===== src/rtl/mem2p_fifo_ctrl.sv =====
// FWFT FIFO controller around an external 2-port memory
// (sync write port, async read port).
module mem2p_fifo_ctrl #(
  parameter int W      = 8,
  parameter int D      = 128,
  parameter int AF_LVL = D - 4,
  parameter int AE_LVL = 4
) (
  input  logic                     clk,
  input  logic                     rst_n,
  input  logic                     wr_valid,
  output logic                     wr_ready,
  input  logic [W-1:0]             wr_data,
  output logic                     rd_valid,
  input  logic                     rd_ready,
  output logic [W-1:0]             rd_data,
  output logic [$clog2(D+1)-1:0]   count,
  output logic                     almost_full,
  output logic                     almost_empty,
  output logic                     ovf_err,
  input  logic                     err_clr,
  output logic                     mem_we,
  output logic [$clog2(D)-1:0]     mem_waddr,
  output logic [W-1:0]             mem_wdata,
  output logic [$clog2(D)-1:0]     mem_raddr,
  input  logic [W-1:0]             mem_rdata
);

  localparam int DW = $clog2(D);
  localparam int CW = $clog2(D+1);

  typedef enum logic [1:0] {
    S_EMPTY,
    S_PARTIAL,
    S_FULL
  } state_t;

  state_t          state_q;
  state_t          state_d;
  logic [DW-1:0]   wr_ptr;
  logic [DW-1:0]   rd_ptr;
  logic [CW-1:0]   cnt_q;
  logic            ovf_q;
  logic            push;
  logic            pop;

  // Explicit wrap so non-power-of-2 depths work.
  function automatic logic [DW-1:0] nxt(
    input logic [DW-1:0] p
  );
    return (p == DW'(D-1)) ? '0 : p + 1'b1;
  endfunction

  assign wr_ready = (state_q != S_FULL);
  assign rd_valid = (state_q != S_EMPTY);
  assign push     = wr_valid & wr_ready;
  assign pop      = rd_valid & rd_ready;

  assign mem_we    = push;
  assign mem_waddr = wr_ptr;
  assign mem_wdata = wr_data;
  assign mem_raddr = rd_ptr;
  assign rd_data   = mem_rdata;

  assign count        = cnt_q;
  assign almost_full  = (cnt_q >= CW'(AF_LVL));
  assign almost_empty = (cnt_q <= CW'(AE_LVL));
  assign ovf_err      = ovf_q;

  always_comb begin
    state_d = state_q;
    unique case (state_q)
      S_EMPTY: begin
        if (push) state_d = S_PARTIAL;
      end
      S_PARTIAL: begin
        if (pop & !push & (cnt_q == CW'(1)))
          state_d = S_EMPTY;
        else if (push & !pop & (cnt_q == CW'(D-1)))
          state_d = S_FULL;
      end
      S_FULL: begin
        if (pop) state_d = S_PARTIAL;
      end
      default: state_d = S_EMPTY;
    endcase
  end

  always_ff @(posedge clk or negedge rst_n) begin
    if (!rst_n) begin
      state_q <= S_EMPTY;
      wr_ptr  <= '0;
      rd_ptr  <= '0;
      cnt_q   <= '0;
      ovf_q   <= 1'b0;
    end else begin
      state_q <= state_d;
      if (push) wr_ptr <= nxt(wr_ptr);
      if (pop)  rd_ptr <= nxt(rd_ptr);
      unique case (1'b1)
        push & !pop: cnt_q <= cnt_q + 1'b1;
        pop & !push: cnt_q <= cnt_q - 1'b1;
        default: ;
      endcase
      // A new overflow beats a clear in the same cycle.
      if (wr_valid & ~wr_ready)
        ovf_q <= 1'b1;
      else if (err_clr)
        ovf_q <= 1'b0;
    end
  end

endmodule


===== config.mk =====
export PLATFORM = asap7
export DESIGN_NAME = mem2p_fifo_ctrl
export DESIGN_NICKNAME = d
export VERILOG_FILES = /design/src/rtl/mem2p_fifo_ctrl.sv
export SDC_FILE = /design/constraint.sdc
export NUM_CORES = 1
export LEC_CHECK = 0
export ABC_AREA = 0
export BUFFER_PORTS_ARGS = -buffer_cell BUFx3_ASAP7_75t_R
export CORE_ASPECT_RATIO = 0.75
export CORE_UTILIZATION = 40
export CORNER = TC
export CTS_BUF_LIST = BUFx4_ASAP7_75t_R BUFx8_ASAP7_75t_R
export DETAILED_ROUTE_END_ITERATION = 10
export PLACE_DENSITY_LB_ADDON = 0.25
export SLEW_MARGIN = 30
export SYNTH_ARGS = -nofsm -noshare
export SYNTH_HDL_FRONTEND = slang
export SYNTH_SLANG_ARGS = --single-unit

===== constraint.sdc =====
# times in ps, capacitances in fF
create_clock -name clk -period 230 [get_ports clk]
set_input_delay 0 -clock clk [delete_from_list [all_inputs] [get_ports clk]]
set_output_delay 0 -clock clk [all_outputs]
set_load 5 [all_outputs]

# Word-level counts from Yosys, hierarchy flattened
# Index checks and enable logic that the tools add are counted.
# word_totals
elab_cells,46
input_bits,21
register_bits,25
# op_classes
reduce_logical,7
n_lt_le_gt_ge,2
bitwise_logic,8
muxes,10
eq_ne,10
add_sub_neg,4
# ops
operator,count
8-bit case mux with 2 select lines,1
7-bit by 1-bit adder with 7-bit output (second input constant),2
7-bit equality test (second input constant),2
7-bit two-way mux,2
8-bit by 1-bit adder with 8-bit output (second input constant),1
8-bit by 1-bit equality test with 1-bit output (second input constant),1
8-bit by 7-bit equality test with 1-bit output (second input constant),1
8-bit by 7-bit >= comparator with 1-bit output (second input constant),1
8-bit by 3-bit less-or-equal comparator with 1-bit output (second input constant),1
2-bit two-way mux,4
8-bit by 1-bit subtractor with 8-bit output (second input constant),1
1-bit AND,7
2-bit inequality test (second input constant),3
2-bit case mux with 3 select lines,1
2-bit nonzero test,3
3-bit inequality test (second input constant),1
3-bit AND reduction,1
2-bit by 1-bit equality test with 1-bit output (second input constant),1
2-bit equality test (second input constant),1
1-bit logical NOT,2
2-bit logical NOT,1
1-bit two-way mux,2
1-bit inverter,1

# Longest topological paths before layout
# Gate-level depths: netlist (run 1).
# depth
word_depth,8
ltp_mapped,7
depth_no_buf,6

# Worst setup path before layout (run 1)
# OpenSTA, ideal clock, no wires.
# synth_path
path_kind,reg-to-reg
start,register state_q[0]
end,"register rd_ptr[6], in the netlist mem_raddr[6]"
slack_ps,-37.7
arrival_ps,239.7
synth_period_minus_slack_ps,267.7
path_stages_with_launch,7
setup_ps,28.0
cell_sequence,DFFASRHQNx1 BUFx6f NAND2x2 NAND2x2 OR5x1 OR3x1 XNOR2x1
# synth_via
elab_chain_len,2
# synth_lines
item,line,source
from (decl),38,state_t state_q;
from (signal assigned),97,state_q <= state_d;
2-bit nonzero test,55,assign rd_valid = (state_q != S_EMPTY);
via rd_valid,14,"output logic rd_valid,"
1-bit AND,57,assign pop = rd_valid & rd_ready;
to (signal assigned),99,if (pop) rd_ptr <= nxt(rd_ptr);
to (decl),41,logic [DW-1:0] rd_ptr;
# The timed path passes the listed nets, and every way through them passes these cells.
# A chain may end at the register's enable or synchronous reset.

# Final worst setup path (run 1)
# layout_path
start,register state_q[0]
end,"register cnt_q[6], in the netlist count[6]"
# layout_via
elab_chain_len,5
# layout_lines
item,line,source
2-bit inequality test / 2-bit nonzero test (equally long branches),"54, 55",
1-bit AND (on tied branches),"56, 57",
1-bit logical NOT (on tied branches),"102, 101",
1-bit AND (on tied branches),"102, 101",
8-bit case mux with 2 select lines / 2-bit nonzero test (equally long branches),--,
to (signal assigned),101,push & !pop: cnt_q <= cnt_q + 1'b1;
to (signal assigned),102,pop & !push: cnt_q <= cnt_q - 1'b1;
to (decl),42,logic [CW-1:0] cnt_q;
# Several ways; a longest one is shown, not always the timed one.

==> results.toml, run 1 <==
[status]
status = "complete, but fails checks"
failed_checks = "setup timing"

[setup_path]
crit_fanout = 5
max_stage_delay_ps = 83
critPathArrivalTime_ps = 296
rr_startpoint = "state_q[0]"
cp-startpoint = "state_q[0]"
required_ps = 269
start_kind = "flip-flop"
r2r_end = "count[6]"
worstPathCellList = "NAND2x2 > NAND2x2 > BUFx6f > XNOR2x2 > AO21x1 > XNOR2x2"
slowest_stage = "DFFASRHQNx1"
end_kind = "flip-flop"
regToRegSetupSlack_ps = -28
reg2regPathDepth = 6
criticalPathCategory = "flip-flop to flip-flop"

[global_route]
grt_pass1_wl_um = 697
grt_max_degree = 26
grt_pass1_vias = 1589
grt_overflow_total = 0
grt_usage_pct = 6.18

[worst_hold_path]
holdCritStartpoint = "wr_data[5]"
hold_class = "input port to primary output"
hold_end = "mem_wdata[5]"
hold_depth = 0

[routing]
vias = 1600
drtIter0Drc = 22
ant_nets = 0
via_per_inst = 5.54
wire_per_inst_um = 1.47
first_pass_iters = 3
drc = 0
wirelength_um = 424

[sta]
fin_crit_sh_pct = 112
worst_slack_ps = -27.6
fmax_mhz = 3880
slew_headroom_pct = 65.3
final_max_slew_viol_count = 0
rsz0062_at_grt = "true"
setup_viol = 22
tightest_slew_ps = 111
hold_viol = 0
fin_skew_ps = 3.15
fin_crit_ps = 258

[power]
pwr-share-comb_pct = 61.7
p_per_area_nw_per_um2 = 28900
peakVddDrop_uv = 9600
power_leakage_nw = 24.4
p_sw_w = 0.000365
pwr-share-clk_pct = 7.4
seqPwrFrac_pct = 30.8
total_power_w = 0.000876
swShare_pct = 41.7
cell_internal_pwr_w = 0.000511

[clock_tree]
cts_inserted_buffers = 3
clkSinkCount = 25
cts_root_buffer = "BUFx4"
cts_tree = "done"
insertion_delay_ps = 55
clk_pin_slew_ps = 28
h-tree-depth = 1
clk_path_buf_depth = 2

[finish]
final_nets = 265
final_cell_mix = "BUFx3 (64), INVx1 (25), DFFASRHQNx1 (25), TIEHIx1 (25), XNOR2x2 (16)"
mostFrequentLayoutCell = "BUFx3"
final_util_pct = 58.1
n_antenna_cell = 0
area_growth_pct = 41.7
drive_above_1_share_pct = 49.4

[floorplanning]
rows = 23
fp.coreArea_um2 = 52.3
fp.dieArea_um2 = 87.2
pin_count = 65
die_w_um = 10.5
initial_core_util_pct = 41.0
die_h_um = 8.34

[flow_run]
max-cap-violations = 0

[placed_design]
place_congestion = 0.554
dp_hpwl_um = 314
port_buffers = 32

[logic_synthesis]
syn_area_um2 = 21.4
yosysSeqAreaShare_pct = 44.2
synth_seq_cells = 25
syn_area_per_cell_um2 = 0.140
syn_inst = 153
ys_warn_count = 1
synth_cell_type_count = 27
## Yosys cell counts
| cell | count | area (um^2) |
|---|---|---|
| OAI21x1 | 3 | 0.350 |
| OA211x2 | 1 | 0.117 |
| BUFx3 | 1 | 0.0875 |
| BUFx2 | 20 | 1.46 |
| AND2x2 | 6 | 0.525 |
| XNOR2x2 | 16 | 2.57 |
| TIEHIx1 | 1 | 0.0437 |
| OR4x1 | 5 | 0.510 |
| AND4x1 | 3 | 0.306 |
| XNOR2x1 | 3 | 0.525 |
| NAND2x1 | 5 | 0.437 |
| AO21x1 | 9 | 0.787 |
| OR3x1 | 9 | 0.787 |
| NOR2x1 | 1 | 0.0875 |
| AO32x1 | 2 | 0.233 |
| NAND3x1 | 1 | 0.160 |
| AO22x2 | 1 | 0.146 |
| INVx2 | 2 | 0.117 |
| OR2x2 | 1 | 0.0875 |
| AND3x1 | 6 | 0.525 |
| INVx1 | 25 | 1.09 |
| DFFASRHQNx1 | 25 | 9.48 |
| BUFx6f | 1 | 0.146 |
| OR5x1 | 1 | 0.117 |
| NOR3x1 | 1 | 0.160 |
| OAI22x1 | 2 | 0.292 |
| NAND2x2 | 2 | 0.292 |
## power by group through the flow
| stage | combinational (W) | clock, W | sequential (W) |
|---|---|---|---|
| 2_1_floorplan | 0.000362 | 0 | 0.000263 |
| 3_3_place_gp | 0.000500 | 0 | 0.000272 |
| 3_5_place_dp | 0.000503 | 0 | 0.000275 |
| 4_1_cts | 0.000533 | 0.0000667 | 0.000270 |
| 5_1_grt | 0.000561 | 0.0000698 | 0.000274 |
| 6_report | 0.000541 | 0.0000653 | 0.000270 |
## worst max-delay path by stage
| stage | to | slack, ps |
|---|---|---|
| after floorplan | mem_raddr[6] | -34 |
| after global placement | count[6] | -28 |
| after detailed placement | mem_waddr[6] | -32 |
| after CTS | mem_waddr[6] | -25 |
| after global routing | mem_waddr[6] | -33 |
| final | count[6] | -28 |
## cell families (layout without fill, tap and decap cells)
family	after synthesis	in the layout	synth area share [%]
buffers and inverters	49	114	13.5
and+or+nand+nor	41	41	18.6
other	1	25	0.204
DFF	25	25	44.2
xor gates and xnor gates	19	19	14.4
AOI/OAI and AO/OA	18	19	8.98
## cell type report
class / instances / area (um^2)
Clock inverter: 1 / 0.0583
Tie cell: 25 / 1.09
Fill cell: 280 / 21.9
Tap cell: 46 / 1.34
Inverter: 27 / 1.25
Sequential cell: 25 / 9.48
Clock buffer: 3 / 0.306
Timing Repair Buffer: 83 / 7.57
Multi-Input combinational cell: 79 / 9.27
## what timing repair did
| item | 4_1_cts | 5_1_grt |
|---|---|---|
| cloned | 1 | 0 |
| hold endpoints to repair | 28 | 0 |
| hold buffers | 11 | 0 |
| setup buffers | 12 | 7 |
| gates resized for setup | 10 | 6 |
| endpoints found under the setup margin | 22 | 22 |
| pin swaps | 12 | 6 |
## state kept, by name, summed over array words and instances, names as in the netlist
signal     flops
count          8
mem_raddr      7
state_q        2
ovf_err        1
mem_waddr      7
## stage by stage
stage	cells	setup TNS [ps]	instance area [um^2]	setup WS [ps]	hold WS [ps]
after floorplan	177	-354	22.5	-33.7	-21.2
after global placement	257	-329	27.1	-28.0	0.103
after detailed placement	257	-390	27.1	-31.7	0.103
after CTS	284	-307	29.7	-24.6	0.103
after global routing	289	-498	30.4	-33.1	0.115
final	289	-362	30.4	-27.6	0.102
## layer usage
| layer | track usage, % | up-vias | wire length (um) |
|---|---|---|---|
| M3 | 12.2 | 75 | 207 |
| M1 | - | 623 | - |
| M6 | 0 | 0 | 0 |
| M4 | 2.25 | 52 | 30 |
| M2 | 13.1 | 850 | 160 |
| M7 | 0 | - | 0 |
| M5 | 2.80 | 0 | 26 |
## worst max-delay path: cells and delay by family (launching register included)
kind,cells,cell delay [ps]
buf+inv,1,21
flops,1,83
simple gates,2,43
xor+xnor,2,68
compound gates,1,26
Note: power is estimated with default switching activity, not from simulation.
==> run 2, diff against run 1 <==
ABC_AREA = default   (was 0)
CORE_ASPECT_RATIO = 1.4   (was 0.75)
HOLD_SLACK_MARGIN = 6.0   (was default)
==> run 2 against run 1 <==
The flow still finishes with violations (setup timing). Combinational power is essentially flat. Cell count increased by 10%. Wire length grew 11%. Fmax increased by 1.5%. Sequential share of layout area fell by 1.3 points. Core utilization grew 3.4 points. Critical path depth down 1. First-iteration DRC count grew 32%.
==> results.toml, run 2 (synthesized netlist as in run 1, its figures left out) <==
[placed_design]
dp_hpwl_um = 317
postPlaceCellArea_um2 = 27.2
place_congestion = 0.504
dp_slack_ps = -32.3
port_buffers = 32

[finish]
area_growth_pct = 47.8
stdcell_area_um2 = 31.7
final_cell_mix = "BUFx3 (60), BUFx2 (30), INVx1 (25), DFFASRHQNx1 (25), TIEHIx1 (25)"
largest_register_ffs = 8
multi_input_area_um2 = 9.26
regArea_um2 = 9.48
fill_cells = 300
drive_above_1_share_pct = 51.6
final_nets = 278
n_antenna_cell = 0
mostFrequentLayoutCell = "BUFx3"

[sta]
setup_viol = 21
hold_viol = 0
worst_slack_ps = -23.8
fmax_mhz = 3940
fin_crit_sh_pct = 110
tns_ps = -289
fin_skew_ps = 2.96
fin_crit_ps = 254
tightest_slew_ps = 114
final_max_slew_viol_count = 0
hold_ws_ps = 13.2
slew_headroom_pct = 64.5
rsz0062_at_grt = "true"

[clock_tree]
h-tree-depth = 1
clk_path_buf_depth = 2
cts_inserted_buffers = 3
clk_pin_slew_ps = 27
clkSinkCount = 25
cts_root_buffer = "BUFx4"
insertion_delay_ps = 54
cts_tree = "done"

[floorplanning]
rows = 31
fp.coreArea_um2 = 51.5
initial_core_util_pct = 41.6
die_w_um = 8.19
fp.dieArea_um2 = 87.3
pin_count = 65
die_h_um = 10.7

[power]
p_per_area_nw_per_um2 = 27700
peakVddDrop_uv = 4240
total_power_w = 0.000877
power_leakage_nw = 24.6

[setup_path]
end_kind = "flip-flop"
regToRegSetupSlack_ps = -24
worstPathCellList = "NAND2x2 > OA211x2 > OR4x1 > AO21x1 > XNOR2x2"
slowest_stage = "DFFASRHQNx1"
start_kind = "flip-flop"
max_stage_delay_ps = 80
crit_fanout = 6
crit_family = "flip-flops"
critPathBufInv = 0
required_ps = 271
criticalPathCategory = "flip-flop to flip-flop"
critPathArrivalTime_ps = 295

[global_route]
grt_overflow_total = 0
grt_usage_pct = 6.92
grt_max_degree = 26
grt_pass1_wl_um = 782
grt_pass1_vias = 1774

[routing]
route.m3.wl_um = 244
first_pass_iters = 2
ant_nets = 0
vias = 1715
via_per_inst = 5.39
wire_per_inst_um = 1.48
wirelength_m2_um = 147
drtIter0Drc = 29
wirelength_um = 471
drc = 0
wl_m4_um = 38

[status]
status = "complete, but fails checks"
failed_checks = "setup timing"

[flow_run]
max-cap-violations = 0

[worst_hold_path]
hold_class = "input port to flip-flop"
-- run 2: what timing repair did --
action,CTS,global route
setup buffers,11,5
setup endpoints to repair,22,24
gates cloned,1,0
pin swaps,17,5
hold buffers,30,0
endpoints found under the hold margin,44,0
gates resized for setup,8,6
-- run 2: path summary, 6_finish.rpt --
kind	cells after the start	end	startpoint
max	5	count[6]	state_q[0]
min	6	ovf_err	err_clr
max reg2reg	5	count[6]	state_q[0]
min reg2reg	2	mem_raddr[6]	mem_raddr[6]
max in group asynchronous	5	count[5]	rst_n
min in group asynchronous	5	mem_raddr[3]	rst_n
-- run 2: tightest hold or removal path, delay by kind of cell --
family                 cells  cell delay (ps)
buffers and inverters      5               77
AO/OA/AOI/OAI              1                7
-- run 2: power breakdown --
group / leakage [nW] / switching (W) / total [W] / internal [W]
logic: 19.7 / 0.000276 / 0.000542 / 0.000266
clock network: 0.409 / 0.0000395 / 0.0000645 / 0.0000250
registers: 4.46 / 0.0000553 / 0.000270 / 0.000215
total: 24.6 / 0.000371 / 0.000877 / 0.000506
-- run 2: through the flow --
| stage | instances | util [%] |
|---|---|---|
| after detailed placement | 269 | 52.8 |
| after global routing | 318 | 61.5 |
| after CTS | 315 | 60.4 |
| after floorplan | 177 | - |
| after global placement | 269 | 52.8 |
| final | 318 | 61.5 |
-- run 2: per-layer routing --
metal	vias to the layer above	GRT usage (%)	part of all wire [%]
M2	898	13.2	31
M4	50	1.99	8.1
M3	118	14.6	52
M1	649	-	-
M6	0	0	0
M5	0	4.11	8.7
M7	-	0	0
-- run 2: final cells by class --
type                            instances  area share (%)
Tie cell                               25            3.45
Timing Repair Buffer                   96            26.5
Tap cell                               62            5.71
Multi-Input combinational cell         79            29.2
Inverter                               27            4.01
Clock buffer                            3           0.967
Clock inverter                          1           0.184
Sequential cell                        25            29.9
==> run 3, diff against run 2 <==
ABC_AREA = 1   (was default)
CORE_ASPECT_RATIO = default   (was 1.4)
REMOVE_ABC_BUFFERS = 1   (was default)
==> run 3 against run 2 <==
The flow still finishes with violations (setup timing). Register-to-register slack better by 8 ps. Power up 15%. Cell count up 12%. Synthesized cell count up 18%. Core utilization up 0.48 points. Die area up 9.3%. Non-clock buffer count up 14. Sequential share of layout area down 3.7 points. Setup slack better by 7.7 ps. Sequential power down 2%. Design area up 14%. Critical path type unchanged. Largest cell class is now multi-input combinational cells.
==> results.toml, run 3 <==
[status]
status = "complete, but fails checks"
failed_checks = "setup timing"

[sta]
hold_viol = 0
final_max_slew_viol_count = 0
fin_crit_ps = 246
fin_crit_sh_pct = 107
rsz0062_at_grt = "true"
tightest_slew_ps = 113
slew_headroom_pct = 64.7
fin_skew_ps = 3.02
hold_ws_ps = 11.7
tns_ps = -128
worst_slack_ps = -16.1
setup_viol = 15
fmax_mhz = 4060

[placed_design]
dp_slack_ps = -25.3
port_buffers = 32
place_congestion = 0.491
dp_hpwl_um = 365

[setup_path]
end_kind = "flip-flop"
slowest_stage = "DFFASRHQNx1"
start_kind = "flip-flop"
crit_fanout = 4
crit_top_cell = "BUFx3"
criticalPathCategory = "flip-flop to flip-flop"
critPathArrivalTime_ps = 285
worstPathCellList = "BUFx3 > INVx3 > OAI21x1 > NOR2x1 > BUFx3 > AO22x2 > XOR2x2"
r2r_end = "count[2]"
required_ps = 269
regToRegSetupSlack_ps = -16
max_stage_delay_ps = 65
rr_startpoint = "state_q[0]"
reg2regPathDepth = 7

[worst_hold_path]
holdCritStartpoint = "err_clr"
hold_class = "input port to flip-flop"
hold_end = "ovf_err"
hold_depth = 6

[power]
peakVddDrop_uv = 4880
p_per_area_nw_per_um2 = 28000
power_leakage_nw = 30.1
total_power_w = 0.00101

[global_route]
grt_max_degree = 26
m3_usage_pct = 14.3
grt_pass1_wl_um = 870
grt_usage_pct = 7.01
grtUsagem4_pct = 1.98
grt_pass1_vias = 1853
grt_overflow_total = 0
gr-usage-m2_pct = 14.7
top_usage_layer = "M2"

[floorplanning]
fp.dieArea_um2 = 95.3
fp.coreArea_um2 = 58.4
pin_count = 65
die_w_um = 9.76
initial_core_util_pct = 41.3
rows = 28
die_h_um = 9.76

[routing]
wire_per_inst_um = 1.50
via_per_inst = 5.43
ant_nets = 0
first_pass_iters = 2
vias = 1937
drc = 0
drtIter0Drc = 18
wirelength_um = 534

[logic_synthesis]
ys_warn_count = 1
async_flop_share_pct = 100
yosysSeqAreaShare_pct = 39.3
synth_common_cells = "INVx1 (30), DFFASRHQNx1 (25), NOR2x1 (17), XOR2x2 (17)"
synth_seq_cells = 25
yosys.cell_count.top_type = "INVx1"
syn_inst = 180
syn_area_per_cell_um2 = 0.134
yosys_most_used_dff = "DFFASRHQNx1"
netlist.area_leader.share_pct = 39.3
syn_area_um2 = 24.1
yosysTopAreaCell = "DFFASRHQNx1"
synth_cell_type_count = 25
yosys-top-cells-area = "DFFASRHQNx1 (39%), XOR2x2 (11%), NOR2x1 (6.2%)"

[clock_tree]
clkSinkCount = 25
cts_inserted_buffers = 3
h-tree-depth = 1
clk_pin_slew_ps = 28
clk_path_buf_depth = 2
cts_root_buffer = "BUFx4"
cts_tree = "done"
insertion_delay_ps = 54

[finish]
n_antenna_cell = 0
largest_register_ffs = 8
final_nets = 323
drive_above_1_share_pct = 50.8
mostFrequentLayoutCell = "BUFx3"
final_cell_mix = "BUFx3 (73), BUFx2 (28), INVx1 (26)"
area_growth_pct = 49.9

[flow_run]
max-cap-violations = 0
## run 3: worst max-delay path by stage
stage	from	end	slack (ps)	cells past startpoint
floorplan	state_q[1]	count[5]	-59	6
global placement	state_q[0]	count[5]	-19	6
detailed placement	state_q[0]	count[5]	-25	6
CTS	state_q[1]	count[3]	-18	6
global route	state_q[0]	count[2]	-23	7
finish	state_q[0]	count[2]	-16	7
## run 3: metrics by stage
stage                     util, %  cells  cell area [um^2]
after global routing         61.9    357              36.2
after floorplan                 -    187              23.9
after global placement       53.1    304              31.0
final                        61.9    357              36.2
after CTS                    60.9    351              35.5
after detailed placement     53.1    304              31.0
## run 3: critical path: cells and delay by family, from the launching register on
kind	cells	cell delay, ps
DFF	1	65
buffers and inverters	3	59
AOI/OAI and AO/OA	2	53
xor gates and xnor gates	1	32
and+or+nand+nor	1	20
## run 3: cell families (layout without fill, tap and decap cells)
group	Yosys count	after routing	share of synthesized area (%)
DFF	25	25	39.3
and+or+nand+nor	57	57	23.5
other	1	25	0.181
AOI/OAI and AO/OA	28	28	13.3
buffers and inverters	51	148	11.7
xor gates and xnor gates	18	18	12.0
## run 3: power by group
part            total, W  leakage, nW  internal [W]  switching [W]
clock network  0.0000676        0.460     0.0000260      0.0000416
registers       0.000265         4.37      0.000211      0.0000542
logic           0.000679         25.3      0.000321       0.000358
total            0.00101         30.1      0.000558       0.000454
## run 3: routing by layer
layer,routed length (um),up-vias
M7,0,-
M6,0,0
M5,34,0
M4,39,56
M3,262,116
M2,197,1013
M1,-,752
## run 3: final cells by class
cell class,count,area (um^2)
timing repair buffer,110,9.71
clock buffer,3,0.306
fill,306,22.2
inverter,34,1.66
tap,56,1.63
sequential,25,9.48
tie,25,1.09
clock inverter,1,0.0875
multi-input combinational,103,12.2
## run 3: what timing repair did
item,CTS,global route
hold buffers,29,0
pin swaps,16,2
endpoints found under the setup margin,21,22
setup buffers,17,8
gates resized for setup,20,4
hold endpoints to repair,47,0
